--- src/rtl/aes_pkg.sv ---
// Shared AES helpers: S-box substitution, word rotation, round constants, key-schedule state.
// Latency: pure functions and types, no state.
// Backpressure: none.
package aes_pkg;

    typedef enum logic [1:0] {
        KS_IDLE,
        KS_EXPAND,
        KS_DONE
    } key_sched_state_t;

    localparam logic [7:0] SBOX [256] = '{
        8'h63, 8'h7c, 8'h77, 8'h7b, 8'hf2, 8'h6b, 8'h6f, 8'hc5, 8'h30, 8'h01, 8'h67, 8'h2b, 8'hfe, 8'hd7, 8'hab, 8'h76,
        8'hca, 8'h82, 8'hc9, 8'h7d, 8'hfa, 8'h59, 8'h47, 8'hf0, 8'had, 8'hd4, 8'ha2, 8'haf, 8'h9c, 8'ha4, 8'h72, 8'hc0,
        8'hb7, 8'hfd, 8'h93, 8'h26, 8'h36, 8'h3f, 8'hf7, 8'hcc, 8'h34, 8'ha5, 8'he5, 8'hf1, 8'h71, 8'hd8, 8'h31, 8'h15,
        8'h04, 8'hc7, 8'h23, 8'hc3, 8'h18, 8'h96, 8'h05, 8'h9a, 8'h07, 8'h12, 8'h80, 8'he2, 8'heb, 8'h27, 8'hb2, 8'h75,
        8'h09, 8'h83, 8'h2c, 8'h1a, 8'h1b, 8'h6e, 8'h5a, 8'ha0, 8'h52, 8'h3b, 8'hd6, 8'hb3, 8'h29, 8'he3, 8'h2f, 8'h84,
        8'h53, 8'hd1, 8'h00, 8'hed, 8'h20, 8'hfc, 8'hb1, 8'h5b, 8'h6a, 8'hcb, 8'hbe, 8'h39, 8'h4a, 8'h4c, 8'h58, 8'hcf,
        8'hd0, 8'hef, 8'haa, 8'hfb, 8'h43, 8'h4d, 8'h33, 8'h85, 8'h45, 8'hf9, 8'h02, 8'h7f, 8'h50, 8'h3c, 8'h9f, 8'ha8,
        8'h51, 8'ha3, 8'h40, 8'h8f, 8'h92, 8'h9d, 8'h38, 8'hf5, 8'hbc, 8'hb6, 8'hda, 8'h21, 8'h10, 8'hff, 8'hf3, 8'hd2,
        8'hcd, 8'h0c, 8'h13, 8'hec, 8'h5f, 8'h97, 8'h44, 8'h17, 8'hc4, 8'ha7, 8'h7e, 8'h3d, 8'h64, 8'h5d, 8'h19, 8'h73,
        8'h60, 8'h81, 8'h4f, 8'hdc, 8'h22, 8'h2a, 8'h90, 8'h88, 8'h46, 8'hee, 8'hb8, 8'h14, 8'hde, 8'h5e, 8'h0b, 8'hdb,
        8'he0, 8'h32, 8'h3a, 8'h0a, 8'h49, 8'h06, 8'h24, 8'h5c, 8'hc2, 8'hd3, 8'hac, 8'h62, 8'h91, 8'h95, 8'he4, 8'h79,
        8'he7, 8'hc8, 8'h37, 8'h6d, 8'h8d, 8'hd5, 8'h4e, 8'ha9, 8'h6c, 8'h56, 8'hf4, 8'hea, 8'h65, 8'h7a, 8'hae, 8'h08,
        8'hba, 8'h78, 8'h25, 8'h2e, 8'h1c, 8'ha6, 8'hb4, 8'hc6, 8'he8, 8'hdd, 8'h74, 8'h1f, 8'h4b, 8'hbd, 8'h8b, 8'h8a,
        8'h70, 8'h3e, 8'hb5, 8'h66, 8'h48, 8'h03, 8'hf6, 8'h0e, 8'h61, 8'h35, 8'h57, 8'hb9, 8'h86, 8'hc1, 8'h1d, 8'h9e,
        8'he1, 8'hf8, 8'h98, 8'h11, 8'h69, 8'hd9, 8'h8e, 8'h94, 8'h9b, 8'h1e, 8'h87, 8'he9, 8'hce, 8'h55, 8'h28, 8'hdf,
        8'h8c, 8'ha1, 8'h89, 8'h0d, 8'hbf, 8'he6, 8'h42, 8'h68, 8'h41, 8'h99, 8'h2d, 8'h0f, 8'hb0, 8'h54, 8'hbb, 8'h16
    };

    // Byte 0 of a word sits in bits [31:24].
    function automatic logic [31:0] rot_word(input logic [31:0] w);
        return {w[23:0], w[31:24]};
    endfunction

    function automatic logic [31:0] sub_word(input logic [31:0] w);
        return {SBOX[w[31:24]], SBOX[w[23:16]], SBOX[w[15:8]], SBOX[w[7:0]]};
    endfunction

    // Round constant, indexed from 1.
    function automatic logic [7:0] rcon(input logic [3:0] idx);
        case (idx)
            4'd1:    return 8'h01;
            4'd2:    return 8'h02;
            4'd3:    return 8'h04;
            4'd4:    return 8'h08;
            4'd5:    return 8'h10;
            4'd6:    return 8'h20;
            4'd7:    return 8'h40;
            4'd8:    return 8'h80;
            4'd9:    return 8'h1b;
            4'd10:   return 8'h36;
            default: return 8'h00;
        endcase
    endfunction

    function automatic int nk_words_total(input int nk);
        return 4 * (nk + 7);
    endfunction

endpackage

--- src/rtl/aes_key_word_step.sv ---
// One key-schedule word step: w_next = w_back ^ f(w_prev, k, rc).
// Latency: combinational.
// Backpressure: none.
module aes_key_word_step
    import aes_pkg::*;
#(
    parameter int Nk = 4,
    parameter int KW = $clog2(Nk)
) (
    input  logic [31:0]   w_prev,
    input  logic [31:0]   w_back,
    input  logic [KW-1:0] k,
    input  logic [3:0]    rc,
    output logic [31:0]   w_next
);

    logic [31:0] t;

    // First word of each Nk group gets the rotate/substitute/rcon mix; AES-256 adds a mid-group substitution.
    always_comb begin
        t = w_prev;
        if (k == '0) begin
            t = sub_word(rot_word(w_prev)) ^ {rcon(rc), 24'h0};
        end else if ((Nk > 6) && (32'(k) == 32'd4)) begin
            t = sub_word(w_prev);
        end
        w_next = w_back ^ t;
    end

endmodule

--- src/rtl/aes_key_sched_ctrl.sv ---
// Iterative AES key schedule: one word per cycle into a local store, round keys served on a req/gnt port.
// Latency: NW-Nk cycles to full schedule after key accept; read data one cycle after grant.
// Backpressure: key_ready low while expanding; reads are held by the requester until their round is written.
`ifndef AES_EN_FF
`define AES_EN_FF(q_, d_, en_, clk_) \
    always_ff @(posedge clk_) begin \
        if (en_) q_ <= d_; \
    end
`endif

module aes_key_sched_ctrl
    import aes_pkg::*;
#(
    parameter int Nk = 4,
    parameter int Nr = Nk + 6,
    parameter int NW = nk_words_total(Nk)
) (
    input  logic                     clk,
    input  logic                     reset,
    input  logic                     key_valid,
    output logic                     key_ready,
    input  logic [32*Nk-1:0]         key,
    output logic                     busy,
    output logic                     sched_done,
    input  logic                     rd_req,
    input  logic [$clog2(Nr+1)-1:0]  rd_round,
    output logic                     rd_gnt,
    output logic                     rd_valid,
    output logic [127:0]             rd_data
);

    localparam int JW = $clog2(NW + 1);
    localparam int AW = $clog2(NW);
    localparam int KW = $clog2(Nk);

    key_sched_state_t state;
    logic [JW-1:0]    j;
    logic [KW-1:0]    k;
    logic [3:0]       rc;

    logic [31:0]      w_store [NW];
    logic [31:0]      w_next;
    logic [AW-1:0]    prev_idx;
    logic [AW-1:0]    back_idx;
    logic [AW-1:0]    rd_base;
    logic             key_acc;
    logic             expanding;
    logic             last_word;
    logic             rd_in_range;
    logic             rd_avail;

    assign key_acc   = key_valid & key_ready;
    assign expanding = (state == KS_EXPAND);
    assign last_word = (j == JW'(NW - 1));
    assign prev_idx  = AW'(j - JW'(1));
    assign back_idx  = AW'(j - JW'(Nk));

    aes_key_word_step #(.Nk(Nk)) u_step (
        .w_prev (w_store[prev_idx]),
        .w_back (w_store[back_idx]),
        .k      (k),
        .rc     (rc),
        .w_next (w_next)
    );

    // j counts words already written, so round r is complete once j passes its last word.
    assign rd_in_range = (int'(rd_round) <= Nr);
    assign rd_avail    = (state == KS_DONE) || (int'(j) > 4 * int'(rd_round) + 3);
    assign rd_gnt      = rd_req & rd_avail & rd_in_range;
    assign rd_base     = rd_in_range ? AW'(4 * int'(rd_round)) : '0;

    // Control FSM: accept key, step j/k/rc once per expansion cycle, flag completion.
    always_ff @(posedge clk or posedge reset) begin
        if (reset) begin
            state      <= KS_IDLE;
            key_ready  <= 1'b1;
            busy       <= 1'b0;
            sched_done <= 1'b0;
            j          <= '0;
            k          <= '0;
            rc         <= '0;
        end else begin
            case (state)
                KS_IDLE, KS_DONE: begin
                    if (key_valid) begin
                        state      <= KS_EXPAND;
                        key_ready  <= 1'b0;
                        busy       <= 1'b1;
                        sched_done <= 1'b0;
                        j          <= JW'(Nk);
                        k          <= '0;
                        rc         <= 4'd1;
                    end
                end
                KS_EXPAND: begin
                    j <= j + JW'(1);
                    k <= (k == KW'(Nk - 1)) ? '0 : k + KW'(1);
                    if (k == '0) begin
                        rc <= rc + 4'd1;
                    end
                    if (last_word) begin
                        state      <= KS_DONE;
                        key_ready  <= 1'b1;
                        busy       <= 1'b0;
                        sched_done <= 1'b1;
                    end
                end
                default: state <= KS_IDLE;
            endcase
        end
    end

    // Word store: key words load on accept, later words load when j points at them.
    for (genvar i = 0; i < NW; i++) begin : g_word
        logic        word_en;
        logic [31:0] word_d;
        logic [31:0] word_q;
        if (i < Nk) begin : g_key
            assign word_en = key_acc;
            assign word_d  = key[32*i +: 32];
        end else begin : g_exp
            assign word_en = expanding && (j == JW'(i));
            assign word_d  = w_next;
        end
        // Per-word enable flop, no reset on the data path.
        `AES_EN_FF(word_q, word_d, word_en, clk)
        assign w_store[i] = word_q;
    end

    // Read port: capture the granted round; a same-edge key load still reads the old words.
    always_ff @(posedge clk or posedge reset) begin
        if (reset) begin
            rd_valid <= 1'b0;
            rd_data  <= '0;
        end else begin
            rd_valid <= rd_gnt;
            if (rd_gnt) begin
                rd_data <= {w_store[rd_base + AW'(3)], w_store[rd_base + AW'(2)],
                            w_store[rd_base + AW'(1)], w_store[rd_base]};
            end
        end
    end

endmodule

--- config.mk ---
export PLATFORM = asap7
export DESIGN_NAME = aes_key_sched_ctrl
export DESIGN_NICKNAME = d
export VERILOG_FILES = /design/src/rtl/aes_pkg.sv /design/src/rtl/aes_key_word_step.sv /design/src/rtl/aes_key_sched_ctrl.sv
export SDC_FILE = /design/constraint.sdc
export NUM_CORES = 2
export LEC_CHECK = 0
export ABC_CLOCK_PERIOD_IN_PS = 990
export BUFFER_PORTS_ARGS = -buffer_cell BUFx3_ASAP7_75t_R
export CAP_MARGIN = 5
export CORE_MARGIN = 1
export CORE_UTILIZATION = 58
export CORNER = WC
export CTS_CLUSTER_DIAMETER = 20
export DETAILED_ROUTE_END_ITERATION = 7
export PLACE_DENSITY_LB_ADDON = 0.25
export SLEW_MARGIN = 25
export SYNTH_ARGS = -nofsm -noshare
export SYNTH_HDL_FRONTEND = slang
export SYNTH_HIERARCHICAL = 1
export SYNTH_MINIMUM_KEEP_SIZE = 0
export SYNTH_SLANG_ARGS = --single-unit
export TNS_END_PERCENT = 100
--- constraint.sdc ---
# times in ps, capacitances in fF
create_clock -name clk -period 990 [get_ports clk]
set_clock_uncertainty 15 [all_clocks]
set_input_delay 99 -clock clk [delete_from_list [all_inputs] [get_ports clk]]
set_output_delay 99 -clock clk [all_outputs]
set_load 2 [all_outputs]
# ---- Yosys cells after proc, flatten, opt, wreduce, memory -nomap -nowiden
# Memory sizes are Yosys's and may differ from the RTL's.
# Cells that the tools add are included.
# W data, S select, Z words.
dict set report totals {
  regBits 1554
  rom_bits 8320
  inputBits 136
  mem_count 5
}
# memory words width rd rd_clocked_by_memory_dff wr line
set mem_list {}
lappend mem_list {{(no name shown)} 256 8 1 0 0 aes_pkg.sv:37} ;# return {SBOX[w[31:24]], SBOX[w[23:16]], SBOX[w[15:8]], SBOX[w[7:0]]};
lappend mem_list {{(no name shown)} 256 8 1 0 0 aes_pkg.sv:37}
lappend mem_list {{(no name shown)} 256 8 1 0 0 aes_pkg.sv:37}
lappend mem_list {{(no name shown)} 256 8 1 0 0 aes_pkg.sv:37}
lappend mem_list {{(no name shown)} 16 8 1 0 0 aes_pkg.sv:42} ;# case (idx)
dict set report classes {
  add_sub_neg 9
  order_cmp 12
  n_eq_ne 46
  mux 46
  bitwise_logic 15
  n_reduce_logical 49
}
# operator count
set ops {}
lappend ops {{$bmux W32 S6} 6}
lappend ops {{$mux W32} 13}
lappend ops {{$eq A6 B5 Y1 const B} 16}
lappend ops {{$eq A6 B6 Y1 const B} 12}
lappend ops {{$mux W8} 9}
lappend ops {{$xor A32 B32 Y32} 2}
lappend ops {{$eq A6 B4 Y1 const B} 8}
lappend ops {{$ge A7 B7 Y1 const B} 6}
lappend ops {{$not A6 Y7} 6}
lappend ops {{$logic_and A1 B1 Y1} 40}
lappend ops {{$ge A9 B9 Y1 const B} 4}
lappend ops {{$not A8 Y9} 4}
lappend ops {{$eq A6 B3 Y1 const B} 4}
lappend ops {{$add A6 B1 Y6 const B} 2}
lappend ops {{$add A6 B2 Y6 const B} 2}
lappend ops {{$mux W6} 2}
lappend ops {{$pmux W6 S2} 1}
lappend ops {{$mux W2} 4}
lappend ops {{$mux W4} 2}
lappend ops {{$pmux W2 S2} 2}
lappend ops {{$pmux W4 S2} 1}
lappend ops {{$add A6 B2 Y7 const B} 1}
lappend ops {{$gt A6 B7 Y1} 1}
lappend ops {{$reduce_and A3 Y1} 2}
lappend ops {{other kinds (17)} 27}

# ---- Longest topological paths before layout
dict set report depth {
  word_depth 12
  depth_mapped 27
}

# ---- Cells and area by module
# The synthesis kept the hierarchy.
# module n_inst cells_per_inst area_each_um2 seq_area_each_um2
set by_module_without_submodules {}
lappend by_module_without_submodules {aes_key_sched_ctrl 1 11605 1410.732 465.918}
lappend by_module_without_submodules {aes_key_word_step 1 2295 231.647 0.000}

# ---- Worst setup path before layout
# No wires, ideal clock.
dict set report synth_timing {
  path_type {flip-flop to flip-flop}
  start {register j[0]}
  end {register g_word[43].word_q[31]}
  setup_ps 28.9
  t_arrival_ps 1046.7
  t_required_ps 946.1
  slack_ps -100.6
  path_stages_with_launch 24
  path_buffers 8
  cell_sequence {DFFASRHQNx1 INVx2 BUFx2 BUFx2 BUFx2 BUFx2 AOI211x1 AO21x1 AOI22x1 AO32x1 BUFx2 INVx1 BUFx2 BUFx2 AO32x1 OR4x1 NAND2x1 OA222x2 XNOR2x2 AO222x2 XOR2x2 BUFx2 AND2x2 AO21x1}
}
dict set report synth_via {
  elab_chain_len 12
}
# element line
set synth_rtl {}
lappend synth_rtl {{start: declaration} aes_key_sched_ctrl.sv:37} ;# logic [JW-1:0] j;
lappend synth_rtl {{start signal: assignment} aes_key_sched_ctrl.sv:90} ;# j <= JW'(Nk);
lappend synth_rtl {{start signal: assignment} aes_key_sched_ctrl.sv:96} ;# j <= j + JW'(1);
lappend synth_rtl {{$sub A6 B1 Y6} aes_key_sched_ctrl.sv:55} ;# assign prev_idx = AW'(j - JW'(1));
lappend synth_rtl {{$not A6 Y7 (implied by the code)} aes_key_sched_ctrl.sv:59} ;# .w_prev (w_store[prev_idx]),
lappend synth_rtl {{$bmux W32 S6} aes_key_sched_ctrl.sv:59}
lappend synth_rtl {{$mux W32 (implied by the code) (2 in series)} aes_key_sched_ctrl.sv:59}
lappend synth_rtl {{$not A8 Y9 (implied by the code)} aes_pkg.sv:37}
lappend synth_rtl {{$mem_v2 Z256 W8} -}
lappend synth_rtl {{$mux W8 (implied by the code) (2 in series)} aes_pkg.sv:37}
lappend synth_rtl {{$xor A32 B32 Y32} aes_key_word_step.sv:23} ;# t = sub_word(rot_word(w_prev)) ^ {rcon(rc), 24'h0};
lappend synth_rtl {{$mux W32} aes_key_word_step.sv:22} ;# if (k == '0) begin
lappend synth_rtl {{$xor A32 B32 Y32 (*)} aes_key_word_step.sv:27} ;# w_next = w_back ^ t;
lappend synth_rtl {{named net g_word[10].word_d[31]} aes_key_sched_ctrl.sv:116} ;# logic [31:0] word_d;
lappend synth_rtl {{end: declaration} aes_key_sched_ctrl.sv:117} ;# logic [31:0] word_q;
# Mark *: on every way through the listed nets, which the timed path passes. The rest lies on a longest branch. The select of a mux whose other input is x is not followed.
# A chain may end at the register's enable or synchronous reset.

# ---- Worst setup path after layout
dict set report layout_timing {
  start {register j[1]}
  end {register g_word[33].word_q[20]}
}
dict set report layout_via {
  elab_chain_len 12
}
# element line
set layout_rtl {}
lappend layout_rtl {{$sub A6 B1 Y6} aes_key_sched_ctrl.sv:55}
lappend layout_rtl {{$not A6 Y7 (implied by the code)} aes_key_sched_ctrl.sv:59}
lappend layout_rtl {{$bmux W32 S6} aes_key_sched_ctrl.sv:59}
lappend layout_rtl {{$mux W32 (implied by the code) (2 in series)} aes_key_sched_ctrl.sv:59}
lappend layout_rtl {{$not A8 Y9 (implied by the code)} aes_pkg.sv:37}
lappend layout_rtl {{$mem_v2 Z256 W8} -}
lappend layout_rtl {{$mux W8 (implied by the code) (2 in series)} aes_pkg.sv:37}
lappend layout_rtl {{$xor A32 B32 Y32} aes_key_word_step.sv:23}
lappend layout_rtl {{$mux W32} aes_key_word_step.sv:22}
lappend layout_rtl {{$xor A32 B32 Y32 (*)} aes_key_word_step.sv:27}
lappend layout_rtl {{named net g_word[10].word_d[20]} aes_key_sched_ctrl.sv:116}
lappend layout_rtl {{end: declaration} aes_key_sched_ctrl.sv:117}
# Marks and branches as above.

==> metrics.txt <==
Final nets approximately 16000; largest net degree at the start of global routing 97; Synth Flop Type DFFHQNx1; pins over their slew limit 22; RSZ-0062 raised after global routing yes; Core Region 2812 um^2; fraction of registers with async set/reset under 10%; max_cap viols 0; first-pass GRT wire length ~87000 um; status finished with violations; DRT antenna net count 0; clock latency on the worst-skew pair ~150 ps; final worst-path cycle share 122.3%; M2 WL around 16000 um; synthesis-stage register bit count between 1500 and 2000; GPL Wtd Cong 0.6955; DRT Wirelength 63930 um; reg2reg end g_word[33].word_q[20]; routed wl M4 roughly 12000 um; row count 196; Worst-Margin Slew about 330 ps; # diodes 0; cell count after synthesis around 14000; Iteration-0 DRC Markers just under 6000; M2 Use GR roughly 47%; vias in the first global route roughly 130k; Hold Crit Class input port to flop; syn_area_per_cell roughly 0.12 um^2; fraction of layout instances using a drive strength above 1 around two fifths; total clock sinks approximately 1600; Clock Path Buffers 3; critical path peak fanout 26; Hold Crit Start key[58]; Reg2Reg Setup Slack -221 ps; most frequent cells in the layout AO21x1, BUFx2, DFFHQNx1; Port Buffers 268; Data required, critical path between 1000 and 1500 ps; setup ws final -221.2 ps; cts bufs inserted 94; Die Width roughly 55 um; via count between 150k and 200k; Die Span Y 55.21 um; M3 WL post-DR around 28000 um; Startpoint Class flop; violated checks slew limit, setup timing; max frequency just over 800 MHz; Design Area, Final 1881 um^2; WP data arrival ~1300 ps; dpl cells between 15000 and 20000; M4 usage under 10%; DR DRC count 0; placed inst area approximately 1800 um^2; M3 Use GR 44.82%; TritonCTS clock tree built; worst reg-to-reg path cell count 23; Non-Filler Instances about 16000; register area share after synthesis 28.37%; hpwl dp between 40000 and 50000 um; critical path endpoint category flop; Most Crowded Layer GR M2; Min-Delay Endpoint g_word[1].word_q[26]; count of different cell masters after synthesis between 50 and 60; RR Startpoint j[1]; Initial Utilization roughly three fifths; commonest non-fill, non-tap cell in the layout AO21x1; Clock H-tree levels 3; Vias/cell a little under 10; WS Path Type flop to flop; first-pass detailed-route iteration total 8; clk slew on worst S/H paths around 23 ps; Setup Slack @ Placement -215.5 ps; Ys Warns 33; clock root cell BUFx16f; drt wl/cell approximately 4.0 um; min Tclk post-route roughly 1200 ps; Slew HR -3.581%; Overflow after GRT 0; # setup viols final about 1300; total track usage between 20% and 30%; Worst Hold Depth 3; Final Hold Fails 0; Ports roughly 270; total die area about 3000 um^2; mapped cell area about 1600 um^2; Layout area overhead 14.51%
==> per-layer routing <==
metal | share of wire [%] | vias up
M3 | 44 | 19683
M2 | 24 | 81233
M6 | 0.30 | 68
M5 | 11 | 231
M7 | 0.62 | -
M4 | 19 | 3397
M1 | - | 53065
==> through the flow <==
| stage | util, % | TNS [ps] | hold WS [ps] |
|---|---|---|---|
| 6_report | 66.88 | -246453 | 7.173 |
| 5_1_grt | 66.88 | -248981 | 4.094 |
| 4_1_cts | 66.07 | -212456 | 0.9897 |
| 3_5_place_dp | 63.16 | -229796 | 69.50 |
| 3_3_place_gp | 63.00 | -224820 | 68.54 |
| 2_1_floorplan | - | -18311 | 65.27 |
==> repair_timing <==
| action | CTS | global route |
|---|---|---|
| endpoints found under the setup margin | 1280 | 1280 |
| gates cloned | 27 | 10 |
| endpoints found under the hold margin | 168 | 0 |
| gates resized for setup | 179 | 125 |
| pin swaps | 43 | 36 |
| setup buffers | 45 | 32 |
| hold buffers | 200 | 0 |
==> worst max-delay path, stage by stage, from the launching register on <==
cell and delay (ps):
DFFASRHQNx1 92, BUFx6f 41, BUFx12f 34, BUFx10 46
BUFx12f 47, BUFx2 41, AND2x2 35, AO21x1 36
AO222x2 71, OA21x2 45, NOR2x1 15, AO32x2 46
BUFx6f 36, BUFx2 57, XNOR2x2 67, NOR2x1 17
AO221x1 32, AOI211x1 27, OR3x1 55, AND4x1 32
AO221x1 65, XNOR2x2 87, BUFx6f 50, AO21x1 31
==> how the worst max path moves through the flow <==
stage	slack, ps	cells past startpoint	end	startpoint
3_3_place_gp	-208	21	g_word[4].word_q[2]	j[1]
4_1_cts	-182	22	g_word[26].word_q[15]	j[1]
6_report	-221	23	g_word[33].word_q[20]	j[1]
2_1_floorplan	-55	23	g_word[43].word_q[26]	j[2]
3_5_place_dp	-215	21	g_word[24].word_q[2]	j[1]
5_1_grt	-217	23	g_word[18].word_q[7]	j[0]
==> state kept, by name, indices dropped and copies added, names as in the netlist <==
register and cells:
g_word.word_q 1408, rd_valid 1, key_ready 1, state 2, busy 1, rc 4, j 6, sched_done 1
k 2, rd_data 128
==> cells in the mapped netlist (all sizes together), types with 17 or more instances <==
cell,n,area (um^2)
AO21,2624,229.5
AOI22,57,8.311
AND3,460,40.36
DFFASRHQN,146,55.35
OR4,59,6.022
OA21,519,52.97
OA22,140,20.41
DFFHQN,1408,410.6
NAND2,816,71.62
OA211,772,90.05
AOI21,463,54.00
OR3,224,19.60
OA222,17,2.974
OR2,164,14.35
INV,623,27.37
NOR2,1399,122.4
AO22,39,5.118
AND4,42,4.287
OAI21,90,10.50
AND2,846,74.18
XOR2,28,4.505
XNOR2,46,7.480
AO33,139,20.27
AO222,248,43.39
AOI221,21,4.287
BUF,1690,131.6
AOI211,133,23.27
AO32,486,56.69
AO221,136,19.83
==> kinds of logic (layout without fill, tap and decap cells) <==
family | Yosys count | in the layout | share of synthesized area (%)
AO/OA/AOI/OAI | 5920 | 5921 | 39.49
AND/OR/NAND/NOR | 4034 | 4034 | 21.71
adder cells (fa/ha/maj) | 4 | 4 | 0.03196
flip-flops | 1554 | 1554 | 28.37
other | 1 | 146 | 0.002663
XOR/XNOR | 74 | 82 | 0.7297
buffers and inverters | 2313 | 3848 | 9.676
==> final cells by class <==
class                   count  area, um^2
repair inverters            1      0.1166
inverters                 623       28.49
clock inverters            28       3.616
fillers                 14498       931.3
multi-input cells       10041        1023
clock buffers             147       49.85
flip-flops and latches   1554       465.9
tie cells                 146       6.386
well taps                 590       17.20
repair buffers           3049       286.0
Power is left out: the tool's default activity adds up to more than one toggle a clock period on the data nets, which glitch-free logic cannot reach.
